`config.mk`:
```
export PLATFORM = ihp-sg13g2
export DESIGN_NAME = rca_64_bit_flat
export DESIGN_NICKNAME = d
export VERILOG_FILES = /design/src/rtl/rca_64_bit_if.sv /design/src/rtl/rca_64_bit.sv /design/src/flat_wrapper.sv
export SDC_FILE = /design/constraint.sdc
export NUM_CORES = 1
export LEC_CHECK = 0
export ABC_AREA = 1
export BUFFER_PORTS_ARGS = -buffer_cell sg13g2_buf_2
export CAP_MARGIN = 20
export CORE_ASPECT_RATIO = 0.75
export CORE_UTILIZATION = 54
export DETAILED_ROUTE_END_ITERATION = 10
export PLACE_DENSITY = 0.86
export SYNTH_ARGS = -nofsm -noshare
export SYNTH_HDL_FRONTEND = slang
export SYNTH_SLANG_ARGS = --single-unit
```
`constraint.sdc`:
```
create_clock -name clk -period 11.6 [get_ports clk]
set_clock_uncertainty 0.2 [all_clocks]
set_input_delay 2.32 -clock clk [delete_from_list [all_inputs] [get_ports clk]]
set_output_delay 2.32 -clock clk [all_outputs]
set_load 0.1 [all_outputs]
```
`src/rtl/rca_64_bit_if.sv`:
```
// Operand/result bundle for the 64-bit ripple-carry adder.
// Master drives a/b/c_in each cycle; slave returns the registered s/c_out one cycle later, no backpressure.
interface rca_64_bit_if;
    logic [63:0] a;
    logic [63:0] b;
    logic        c_in;
    logic [63:0] s;
    logic        c_out;

    modport master (
        output a,
        output b,
        output c_in,
        input  s,
        input  c_out
    );

    modport slave (
        input  a,
        input  b,
        input  c_in,
        output s,
        output c_out
    );
endinterface

```
`src/rtl/rca_64_bit.sv`:
```
// 64-bit ripple-carry adder, structural full-adder chain feeding registered {c_out, s}.
// Latency 1 cycle, one operation accepted every cycle, no backpressure.
module rca_64_bit_fa (
    input  logic x_i,
    input  logic y_i,
    input  logic ci_i,
    output logic sum_o,
    output logic co_o
);
    assign sum_o = x_i ^ y_i ^ ci_i;
    assign co_o  = (x_i & y_i) | (x_i & ci_i) | (y_i & ci_i);
endmodule

module rca_64_bit (
    input  logic         clk,
    input  logic         rst,
    rca_64_bit_if.slave  bus
);
    logic [64:0] carry;
    logic [63:0] s_d;
    logic [63:0] s_q;
    logic        c_out_d;
    logic        c_out_q;

    assign carry[0] = bus.c_in;

    // Carry ripples cell to cell; the full chain is the critical path into c_out_q.
    for (genvar i = 0; i < 64; i++) begin : g_cell
        rca_64_bit_fa u_fa (
            .x_i   (bus.a[i]),
            .y_i   (bus.b[i]),
            .ci_i  (carry[i]),
            .sum_o (s_d[i]),
            .co_o  (carry[i+1])
        );
    end

    assign c_out_d = carry[64];

    always_ff @(posedge clk) begin
        if (rst) begin
            s_q     <= 64'd0;
            c_out_q <= 1'b0;
        end else begin
            s_q     <= s_d;
            c_out_q <= c_out_d;
        end
    end

    assign bus.s     = s_q;
    assign bus.c_out = c_out_q;
endmodule

```
`src/flat_wrapper.sv`:
```
// flat-port wrapper written by rule: the top's interface ports become plain ports
module rca_64_bit_flat 
  (clk, rst, bus_a, bus_b, bus_c_in, bus_s, bus_c_out);
  rca_64_bit_if bus_i ();
  input  logic clk;
  input  logic rst;
  input wire logic [$bits(bus_i.a)-1:0] bus_a;
  input wire logic [$bits(bus_i.b)-1:0] bus_b;
  input wire logic [$bits(bus_i.c_in)-1:0] bus_c_in;
  output wire logic [$bits(bus_i.s)-1:0] bus_s;
  output wire logic [$bits(bus_i.c_out)-1:0] bus_c_out;
  assign bus_i.a = bus_a;
  assign bus_i.b = bus_b;
  assign bus_i.c_in = bus_c_in;
  assign bus_s = bus_i.s;
  assign bus_c_out = bus_i.c_out;
  rca_64_bit u_core (.clk(clk), .rst(rst), .bus(bus_i));
endmodule
```
* Word-level counts from Yosys, hierarchy flattened
Cells that the tools add are included.
** Word-level totals
- Output and inout bits :: 65
- Input port bits :: 131
- Register bits after elaboration :: 65
- Word-level logic and storage cells :: 450
** Cells by class
- Bitwise operators :: 448
** Operators by type and width (count)
- $and 1x1->1 :: 192
- $or 1x1->1 :: 128
- $xor 1x1->1 :: 128

* Longest topological paths before layout
Gate-level depths: netlist of the first run.
- Depth in word-level cells :: 192
- Gate-level depth with buffers :: 76

* Modules after synthesis
From an unflattened synthesis of the first run, not the netlist that was laid out.
** Second synthesis, totals
- Cell total of the unflattened synthesis :: 651
- Area, all modules :: 8549.5 um^2
** Modules (own cells, without submodules)
- rca_64_bit :: times used 1, area an instance 4485.2 um^2, sequential area each 3184.3 um^2, cells an instance 203
- rca_64_bit_fa :: times used 64, area an instance 63.5 um^2, sequential area each 0.0 um^2, cells an instance 7

* Worst setup path after synthesis of the first run
No wires, ideal clock.
- Kind :: input to register
- Start :: in bus_a[1]
- End :: reg u_core.s_q[63], in the netlist u_core.bus.s[63]
- Arrival :: 7.729 ns
- Stages :: 75
- Buffers on the path :: 0
- Required time :: 11.280 ns
- Library setup time :: 0.120 ns
- Slack :: 3.551 ns
- Cells stage by stage :: or2_1 -> nand3_1 -> nand3_1 -> nand2_2 -> nand3_1 -> nand2_2 -> nand3_1 -> nand2_2 -> nand3_1 -> nand2_2 -> nand3_1 -> nand2_2 -> nand3_1 -> nand2_2 -> nand3_1 -> nand2_2 -> nand3_1 -> nand2_2 -> [... 39 more ...] -> nand3_1 -> nand3_1 -> nand3_1 -> nand3_1 -> nand3_1 -> nand3_1 -> nand3_1 -> nand3_1 -> nand3_1 -> nand3_1 -> nand3_1 -> nand3_1 -> nand3_1 -> nand3_1 -> nand2_2 -> nand2_2 -> nand3_1 -> nor2b_2
** On the way
- Cells in the longest elaborated chain, start to end :: 187
- Elaborated cells on any way between the ends :: 249
- Those cells by class :: bitwise (249)
** Ends and longest elaborated chain
- start, declared :: RTL line flat_wrapper.sv:7 : input wire logic [$bits(bus_i.a)-1:0] bus_a;
- $and 1x1->1 :: RTL line rca_64_bit.sv:11 : assign co_o = (x_i & y_i) | (x_i & ci_i) | (y_i & ci_i);
- $or 1x1->1 (*) (2 in series) :: RTL line rca_64_bit.sv:11
- $and 1x1->1 :: RTL line rca_64_bit.sv:11
- $or 1x1->1 :: RTL line rca_64_bit.sv:11
- $or 1x1->1 (*) :: RTL line rca_64_bit.sv:11
- $and 1x1->1 :: RTL line rca_64_bit.sv:11
- $or 1x1->1 :: RTL line rca_64_bit.sv:11
- $or 1x1->1 (*) :: RTL line rca_64_bit.sv:11
- [... 170 more ...]
- $or 1x1->1 (*) :: RTL line rca_64_bit.sv:11
- $and 1x1->1 :: RTL line rca_64_bit.sv:11
- $or 1x1->1 :: RTL line rca_64_bit.sv:11
- $or 1x1->1 (*) :: RTL line rca_64_bit.sv:11
- $and 1x1->1 :: RTL line rca_64_bit.sv:11
- $or 1x1->1 :: RTL line rca_64_bit.sv:11
- $or 1x1->1 (*) :: RTL line rca_64_bit.sv:11
- $xor 1x1->1 (*) :: RTL line rca_64_bit.sv:10 : assign sum_o = x_i ^ y_i ^ ci_i;
- end signal, assigned :: RTL line rca_64_bit.sv:42 : s_q <= 64'd0;
- end signal, assigned :: RTL line rca_64_bit.sv:45 : s_q <= s_d;
- end, declared :: RTL line rca_64_bit.sv:21 : logic [63:0] s_q;
Mark *: on every way between the ends. The rest lies on a longest branch, timed or not.
A chain may end at the register's enable or synchronous reset.

* Final worst setup path of the first run
- Start :: in bus_a[0]
- End :: reg u_core.s_q[63], in the netlist u_core.bus.s[63]
** On the way
- Cells in the longest elaborated chain, start to end :: 190
- Elaborated cells on any way between the ends :: 253
- Those cells by class :: bitwise (253)
** Ends and longest elaborated chain (RTL line)
- $and 1x1->1 :: rca_64_bit.sv:11
- $or 1x1->1 (*) (2 in series) :: rca_64_bit.sv:11
- $and 1x1->1 :: rca_64_bit.sv:11
- $or 1x1->1 :: rca_64_bit.sv:11
- $or 1x1->1 (*) :: rca_64_bit.sv:11
- $and 1x1->1 :: rca_64_bit.sv:11
- $or 1x1->1 :: rca_64_bit.sv:11
- $or 1x1->1 (*) :: rca_64_bit.sv:11
- [... 173 more ...]
- $or 1x1->1 (*) :: rca_64_bit.sv:11
- $and 1x1->1 :: rca_64_bit.sv:11
- $or 1x1->1 :: rca_64_bit.sv:11
- $or 1x1->1 (*) :: rca_64_bit.sv:11
- $and 1x1->1 :: rca_64_bit.sv:11
- $or 1x1->1 :: rca_64_bit.sv:11
- $or 1x1->1 (*) :: rca_64_bit.sv:11
- $xor 1x1->1 (*) :: rca_64_bit.sv:10
Marked as above.

==> summary.txt, run 1 <==
unique cell type count in the Yosys netlist: 19
aggregate global routing overflow: 0
vias after detailed routing: 4,518
proportion of layout cells with a drive suffix above 1: 27.0%
I/O Buffers: 195
TritonCTS Buffers: 17
arrival time of the worst setup path: 8.87 ns
number of sinks on the clock net: 65
Final Routed Wirelength: 17,200 um
average detailed-routed wire length per instance: 19.4 um
Synth Cell Area: 7460 um^2
synthesized instance count: 592
Iter 0 DRT Violations: 323
Max Fanout on Critical Path: 3
violations in the final reports: fanout limit
Core Util, Final: 76.5%
Die X-Extent: 171 um
post-layout min period: 8.86 ns
DRC: 0
final sum of negative setup slack: 0 ns
max-slew violations: 0
All-Layer GR Usage: 9.92%
required time reported for the critical path endpoint: 11.61 ns
Critical Path Slowest Stage Cell: nand3_1
initial antenna violation count: 0
pins over their fanout limit: 1
remaining antenna violation count: 0
CP Class: in -> reg
number of hold buffers added after CTS: 0
vias in the first global route: 4,460
mean number of vias per cell: 5.11
total power divided by cell area: 68.3 nW/um^2
crit end category: flop
count of endpoints failing setup in the final report: 0
post-layout total power: 0.000695 W
area inside the core boundary: 13,300 um^2
maximum root-to-sink buffer count: 2
clock transition at the registers of the reported paths: 0.03 ns
synthesis warning total: 1
number of nets in the layout: 1,003
area growth from synthesis to layout: 36.5%
peak supply drop: 0.00111 V
total of fill cells in the finished design: 642
global-route wire length before repair: 26,500 um
amount of wire on Metal3 after detailed routing: 6860 um
Post CTS Setup Buffer Count: 0
Metal2 routed wirelength after detailed routing: 9650 um
category of the worst setup path launch point: input pin
worst min-delay path class: in -> reg
status: complete, but fails checks
die height: 137 um
iteration count of the initial detailed-routing pass: 4
total number of tap cells: 0
pin count of the biggest net entering global routing: 17
count of standard-cell rows: 26
io pins: 196
leakage power figure: 257 nW
worst-margin pin slew: 0.230 ns
number of antenna repair diodes: 0
Final Hold Violating Endpoints: 0
count of state elements after synthesis: 65
routed wire length on Metal4: 662 um
sequential share of the synthesized area: 42.7%
timing-limited maximum frequency: 113 MHz
launch point of the worst hold path: rst
RSZ-0062 raised after global routing: false
TritonCTS clock tree: done
total die area: 23,300 um^2
CP max stage delay: 0.14 ns
clock tree root driver cell: buf_4
HPWL Detailed: 14,700 um
syn_area_per_cell: 12.6 um^2
placer's final routability congestion estimate: 0.528
uppermost routed layer: Metal4
number of max-capacitance violations reported: 0
Worst Hold Path EP: u_core.bus.s[41]
post_cts resized: 0
H-tree level count: 4
normalized max-slew margin: 90.8%
starting utilization of the core area: 56.0%
final critical-path share of the clock period: 76.4%
cell repeated most along the worst path: nand3_1
Worst Hold Depth: 2
## cell families (layout without fill, tap and decap cells)
kind of cell | Yosys count | after routing | share of synthesized area, %
AND/OR/NAND/NOR | 356 | 356 | 38.0
buffers and inverters | 74 | 303 | 5.57
AO/OA/AOI/OAI | 69 | 69 | 8.40
flip-flops | 65 | 65 | 42.7
XOR/XNOR | 27 | 27 | 5.26
other | 1 | 65 | 0.0973
## Yosys cell counts
cell type / instances / share of area [%]
a21oi_1: 36 / 4.4
and2_1: 1 / 0.12
and3_1: 1 / 0.17
buf_1: 7 / 0.68
dfrbpq_1: 65 / 43
inv_1: 67 / 4.9
nand2_1: 171 / 17
nand2_2: 25 / 3.7
nand2b_2: 1 / 0.19
nand3_1: 70 / 8.5
nor2_1: 81 / 7.9
nor2b_1: 1 / 0.12
nor2b_2: 1 / 0.17
nor3_1: 3 / 0.37
o21ai_1: 33 / 4.0
or2_1: 1 / 0.12
tiehi: 1 / 0.097
xnor2_1: 1 / 0.19
xor2_1: 26 / 5.1
## final cells by class
cell class | count | area (um^2) | area share [%]
Clock inverter | 15 | 81.6 | 0.802
Multi-Input combinational cell | 452 | 3850 | 37.8
Sequential cell | 65 | 3180 | 31.3
Clock buffer | 17 | 392 | 3.85
Timing Repair Buffer | 204 | 1830 | 18.0
Tie cell | 65 | 472 | 4.64
Inverter | 67 | 365 | 3.58
## report_power, final
group          total, W  switching (W)  internal [W]
sequential     0.000336     0.00000438      0.000332
clock          0.000173      0.0000654      0.000108
combinational  0.000186       0.000138     0.0000479
## through the flow
stage / hold WS (ns) / std cells / setup slack (ns) / cell area, um^2
2_1_floorplan: 2.22 / 656 / 3.55 / 7920
3_3_place_gp: 2.28 / 853 / 3.02 / 9700
3_5_place_dp: 2.28 / 853 / 2.59 / 9700
4_1_cts: 1.94 / 885 / 2.89 / 10200
5_1_grt: 1.93 / 885 / 1.88 / 10200
6_report: 1.95 / 885 / 2.74 / 10200
## sequential cells by signal, indices dropped and copies added (netlist names)
name and count:
u_core.bus.s 64, u_core.bus.c_out 1
## worst max-delay path, delay by kind of cell
kind | cells | cell delay [ns]
and+or+nand+nor | 75 | 6.47
buffers and inverters | 1 | 0.07
## layer usage
metal   vias up  track usage [%]
Metal5        -                0
Metal4        0            0.161
Metal3      117             14.3
Metal2     1975             26.8
Metal1     2426                -
## cells in the final DEF, fill, tap and decap left out
cell type	netlist	final
buf_2	0	195
nand2_1	171	171
inv_1	67	82
nor2_1	81	81
nand3_1	70	70
dfrbpq_1	65	65
tiehi	1	65
a21oi_1	36	36
o21ai_1	33	33
xor2_1	26	26
nand2_2	25	25
buf_8	0	16
buf_1	7	9
nor3_1	3	3
or2_1	1	1
nand2b_2	1	1
nor2b_1	1	1
and3_1	1	1
xnor2_1	1	1
nor2b_2	1	1
and2_1	1	1
buf_4	0	1
## worst max path at each step
| stage | from | to | slack [ns] | depth (start not counted) |
|---|---|---|---|---|
| 6_report | bus_a[0] | u_core.bus.s[63] | 2.74 | 76 |
| 3_3_place_gp | bus_a[0] | u_core.bus.s[63] | 3.02 | 76 |
| 2_1_floorplan | bus_a[1] | u_core.bus.s[63] | 3.55 | 75 |
| 5_1_grt | bus_b[0] | u_core.bus.s[63] | 1.88 | 77 |
| 4_1_cts | bus_a[0] | u_core.bus.s[63] | 2.89 | 76 |
| 3_5_place_dp | bus_a[0] | u_core.bus.s[63] | 2.59 | 76 |
No activity file was read; power rests on OpenSTA's default activity.
==> inputs of run 2 (changes only) <==
--- a/config.mk
+++ b/config.mk
@@ -9,9 +9,9 @@
 export BUFFER_PORTS_ARGS = -buffer_cell sg13g2_buf_2
 export CAP_MARGIN = 20
 export CORE_ASPECT_RATIO = 0.75
-export CORE_UTILIZATION = 54
+export CORE_UTILIZATION = 45
 export DETAILED_ROUTE_END_ITERATION = 10
-export PLACE_DENSITY = 0.86
+export PLACE_DENSITY = 0.76
 export SYNTH_ARGS = -nofsm -noshare
 export SYNTH_HDL_FRONTEND = slang
 export SYNTH_SLANG_ARGS = --single-unit
==> constraint.sdc (replaced) <==
create_clock -name clk -period 7.28 [get_ports clk]
set_clock_uncertainty 0.2 [all_clocks]
set_input_delay 1.456 -clock clk [delete_from_list [all_inputs] [get_ports clk]]
set_output_delay 1.456 -clock clk [all_outputs]
set_load 0.1 [all_outputs]
==> run 2 against run 1 <==
  * The run ends with fanout limit, setup timing unresolved
  * Utilization decreased by 8.6 points
  * Global-route usage decreased by 0.84 points
  * Via count increased by 4.3%
  * Critical endpoint unchanged
  * Largest cell class unchanged
==> summary.txt, run 2 (same netlist as run 1, synthesis figures left out) <==
total die area: 26,900 um^2 (+15%)
number of hold buffers added after CTS: 0 (unchanged)
Worst Hold Depth: 3 (+1)
required time reported for the critical path endpoint: 7.25 ns (-4.36 ns)
Internal: 0.000949 W (+95%)
amount of wire on Metal3 after detailed routing: 7880 um (+15%)
remaining antenna violation count: 0 (unchanged)
largest delay contributor family on the critical path: simple AND/OR/NAND/NOR gates
number of antenna repair diodes: 0 (unchanged)
aggregate global routing overflow: 0 (unchanged)
area growth from synthesis to layout: 48.0%
leading cell type in the layout, fill and taps excluded: buf_2
Iter 0 DRT Violations: 232 (-28%)
Final Routed Wirelength: 18,500 um (+7.5%)
most used cells in the layout excluding fill and tap cells: buf_2, nand2_1, inv_1, nor2_1, buf_1
power dissipated by switching net loads: 0.000366 W (+77%)
worst-margin pin slew: 0.228 ns (-0.00162 ns)
Core Util, Final: 67.9% (-8.6 points)
DRC: 0 (unchanged)
logic depth of the worst path, buffers included: 76 (unchanged)
category of the worst setup path launch point: input pin
worst min-delay path class: in -> reg
die height: 146 um (+7.1%)
status: complete, but fails checks
area inside the core boundary: 16,300 um^2 (+22%)
proportion of layout cells with a drive suffix above 1: 25.2% (-1.8 points)
average detailed-routed wire length per instance: 19.4 um (-0.14%)
Die X-Extent: 184 um (+7.6%)
HPWL Detailed: 15,600 um (+5.6%)
arrival time of the worst setup path: 7.65 ns (-1.22 ns)
count of standard-cell rows: 29 (+12%)
switching power share of the total: 27.8% (-2.0 points)
number of sinks on the clock net: 65 (unchanged)
total number of tap cells: 0 (unchanged)
WP buf/inv: 1 (unchanged)
flip-flop count of the largest register after layout: 64 (unchanged)
leakage power figure: 396 nW (+54%)
Final Cell Area: 11,000 um^2 (+8.4%)
multi-input gate area in the final layout: 3860 um^2 (+0.19%)
TritonCTS clock tree: done
Metal2 routed wirelength after detailed routing: 10,100 um (+4.5%)
count of endpoints failing setup in the final report: 7 (+7)
maximum root-to-sink buffer count: 2 (unchanged)
global-route wire length before repair: 28,500 um (+7.6%)
timing-limited maximum frequency: 130 MHz
mean number of vias per cell: 4.95 (-3.1%)
placer's final routability congestion estimate: 0.529 (+0.23%)
GR Util Metal4: 0% (-0.16 points)
TritonCTS Buffers: 17 (unchanged)
cell repeated most along the worst path: nand3_1
initial antenna violation count: 0 (unchanged)
most utilized layer in the global route result: Metal2
Seq. cell area: 3180 um^2 (unchanged)
Metal3 demand-to-capacity share in global routing: 14.3% (-0.015 points)
total of fill cells in the finished design: 863 (+34%)
total power divided by cell area: 119 nW/um^2 (+75%)
CP max stage delay: 0.13 ns (about the same)
I/O Buffers: 195 (unchanged)
post-layout total power: 0.00132 W (+89%)
vias in the first global route: 4,784 (+7.3%)
normalized max-slew margin: 90.9% (about the same)
DP Area: 10,100 um^2 (+4.4%)
pin count of the biggest net entering global routing: 17 (unchanged)
pins over their fanout limit: 1 (unchanged)
max-slew violations: 0 (unchanged)
GR Layer Usage Metal2: 23.0% (-3.9 points)
vias after detailed routing: 4,714 (+4.3%)
H-tree level count: 4 (unchanged)
proportion of power drawn by combinational gates: 23.6% (-3.1 points)
clock transition at the registers of the reported paths: 0.03 ns (about the same)
Critical Path Slowest Stage Cell: or2_1
number of nets in the layout: 1,071 (+6.8%)
minimum setup slack in the final design: -0.402 ns (-3.14 ns)
iteration count of the initial detailed-routing pass: 4 (unchanged)
RSZ-0062 raised after global routing: true
post-layout min period: 7.68 ns
crit end category: flop
io pins: 196 (unchanged)
violations in the final reports: fanout limit, setup timing
All-Layer GR Usage: 9.08% (-0.84 points)
number of max-capacitance violations reported: 0 (unchanged)
CP Class: in -> reg
final sum of negative setup slack: -1.78 ns (-1.78 ns)
final critical-path share of the clock period: 106%
Clk pwr share: 35.7% (+11 points)
routed wire length on Metal4: 493 um (-26%)
clock tree root driver cell: buf_8
Final Hold Violating Endpoints: 0 (unchanged)
Flop pwr share: 40.8% (-7.6 points)
Max Fanout on Critical Path: 3 (unchanged)
starting utilization of the core area: 45.9% (-10 points)
peak supply drop: 0.00230 V (+110%)
[run 2: final timing paths]
| kind | startpoint | end |
|---|---|---|
| worst max-delay path | bus_a[1] | u_core.bus.s[63] |
| worst min-delay path | bus_a[4] | u_core.bus.s[4] |
[run 2: power by group through the flow]
stage / registers [W] / logic (W) / clock network, W
2_1_floorplan: 0.000668 / 0.0000866 / 0
3_3_place_gp: 0.000540 / 0.000301 / 0
3_5_place_dp: 0.000541 / 0.000307 / 0
4_1_cts: 0.000537 / 0.000308 / 0.000477
5_1_grt: 0.000539 / 0.000333 / 0.000494
6_report: 0.000536 / 0.000310 / 0.000469
[run 2: routing by layer]
metal / part of all wire [%] / up-vias
Metal2: 55 / 2060
Metal5: 0.065 / -
Metal4: 2.7 / 3
Metal3: 43 / 85
Metal1: - / 2566
[run 2: per-stage QoR]
step,cells,worst slack (ns),hold WS (ns)
2_1_floorplan,656,0.0950,1.35
3_3_place_gp,912,-0.262,1.43
3_5_place_dp,912,-0.613,1.44
4_1_cts,947,-0.353,1.13
5_1_grt,953,-1.32,1.10
6_report,953,-0.402,1.14
[run 2: cell type report]
type | instances | share of cell area (%)
tie | 65 | 4.27
sequential | 65 | 28.9
inverter | 67 | 3.30
multi-input combinational | 452 | 34.9
timing repair buffer | 272 | 21.1
clock buffer | 17 | 6.79
clock inverter | 15 | 0.740
[run 2: repair_timing]
item / CTS / global route
gates resized for setup: 0 / 1
endpoints found under the setup margin: 7 / 16
setup buffers: 3 / 6
cloned: 0 / 0
pin swaps: 1 / 1
[run 2: worst min-delay path, stage by stage]
cell and delay, ns:
buf_2 0.07, a21oi_1 0.04, nor3_1 0.03
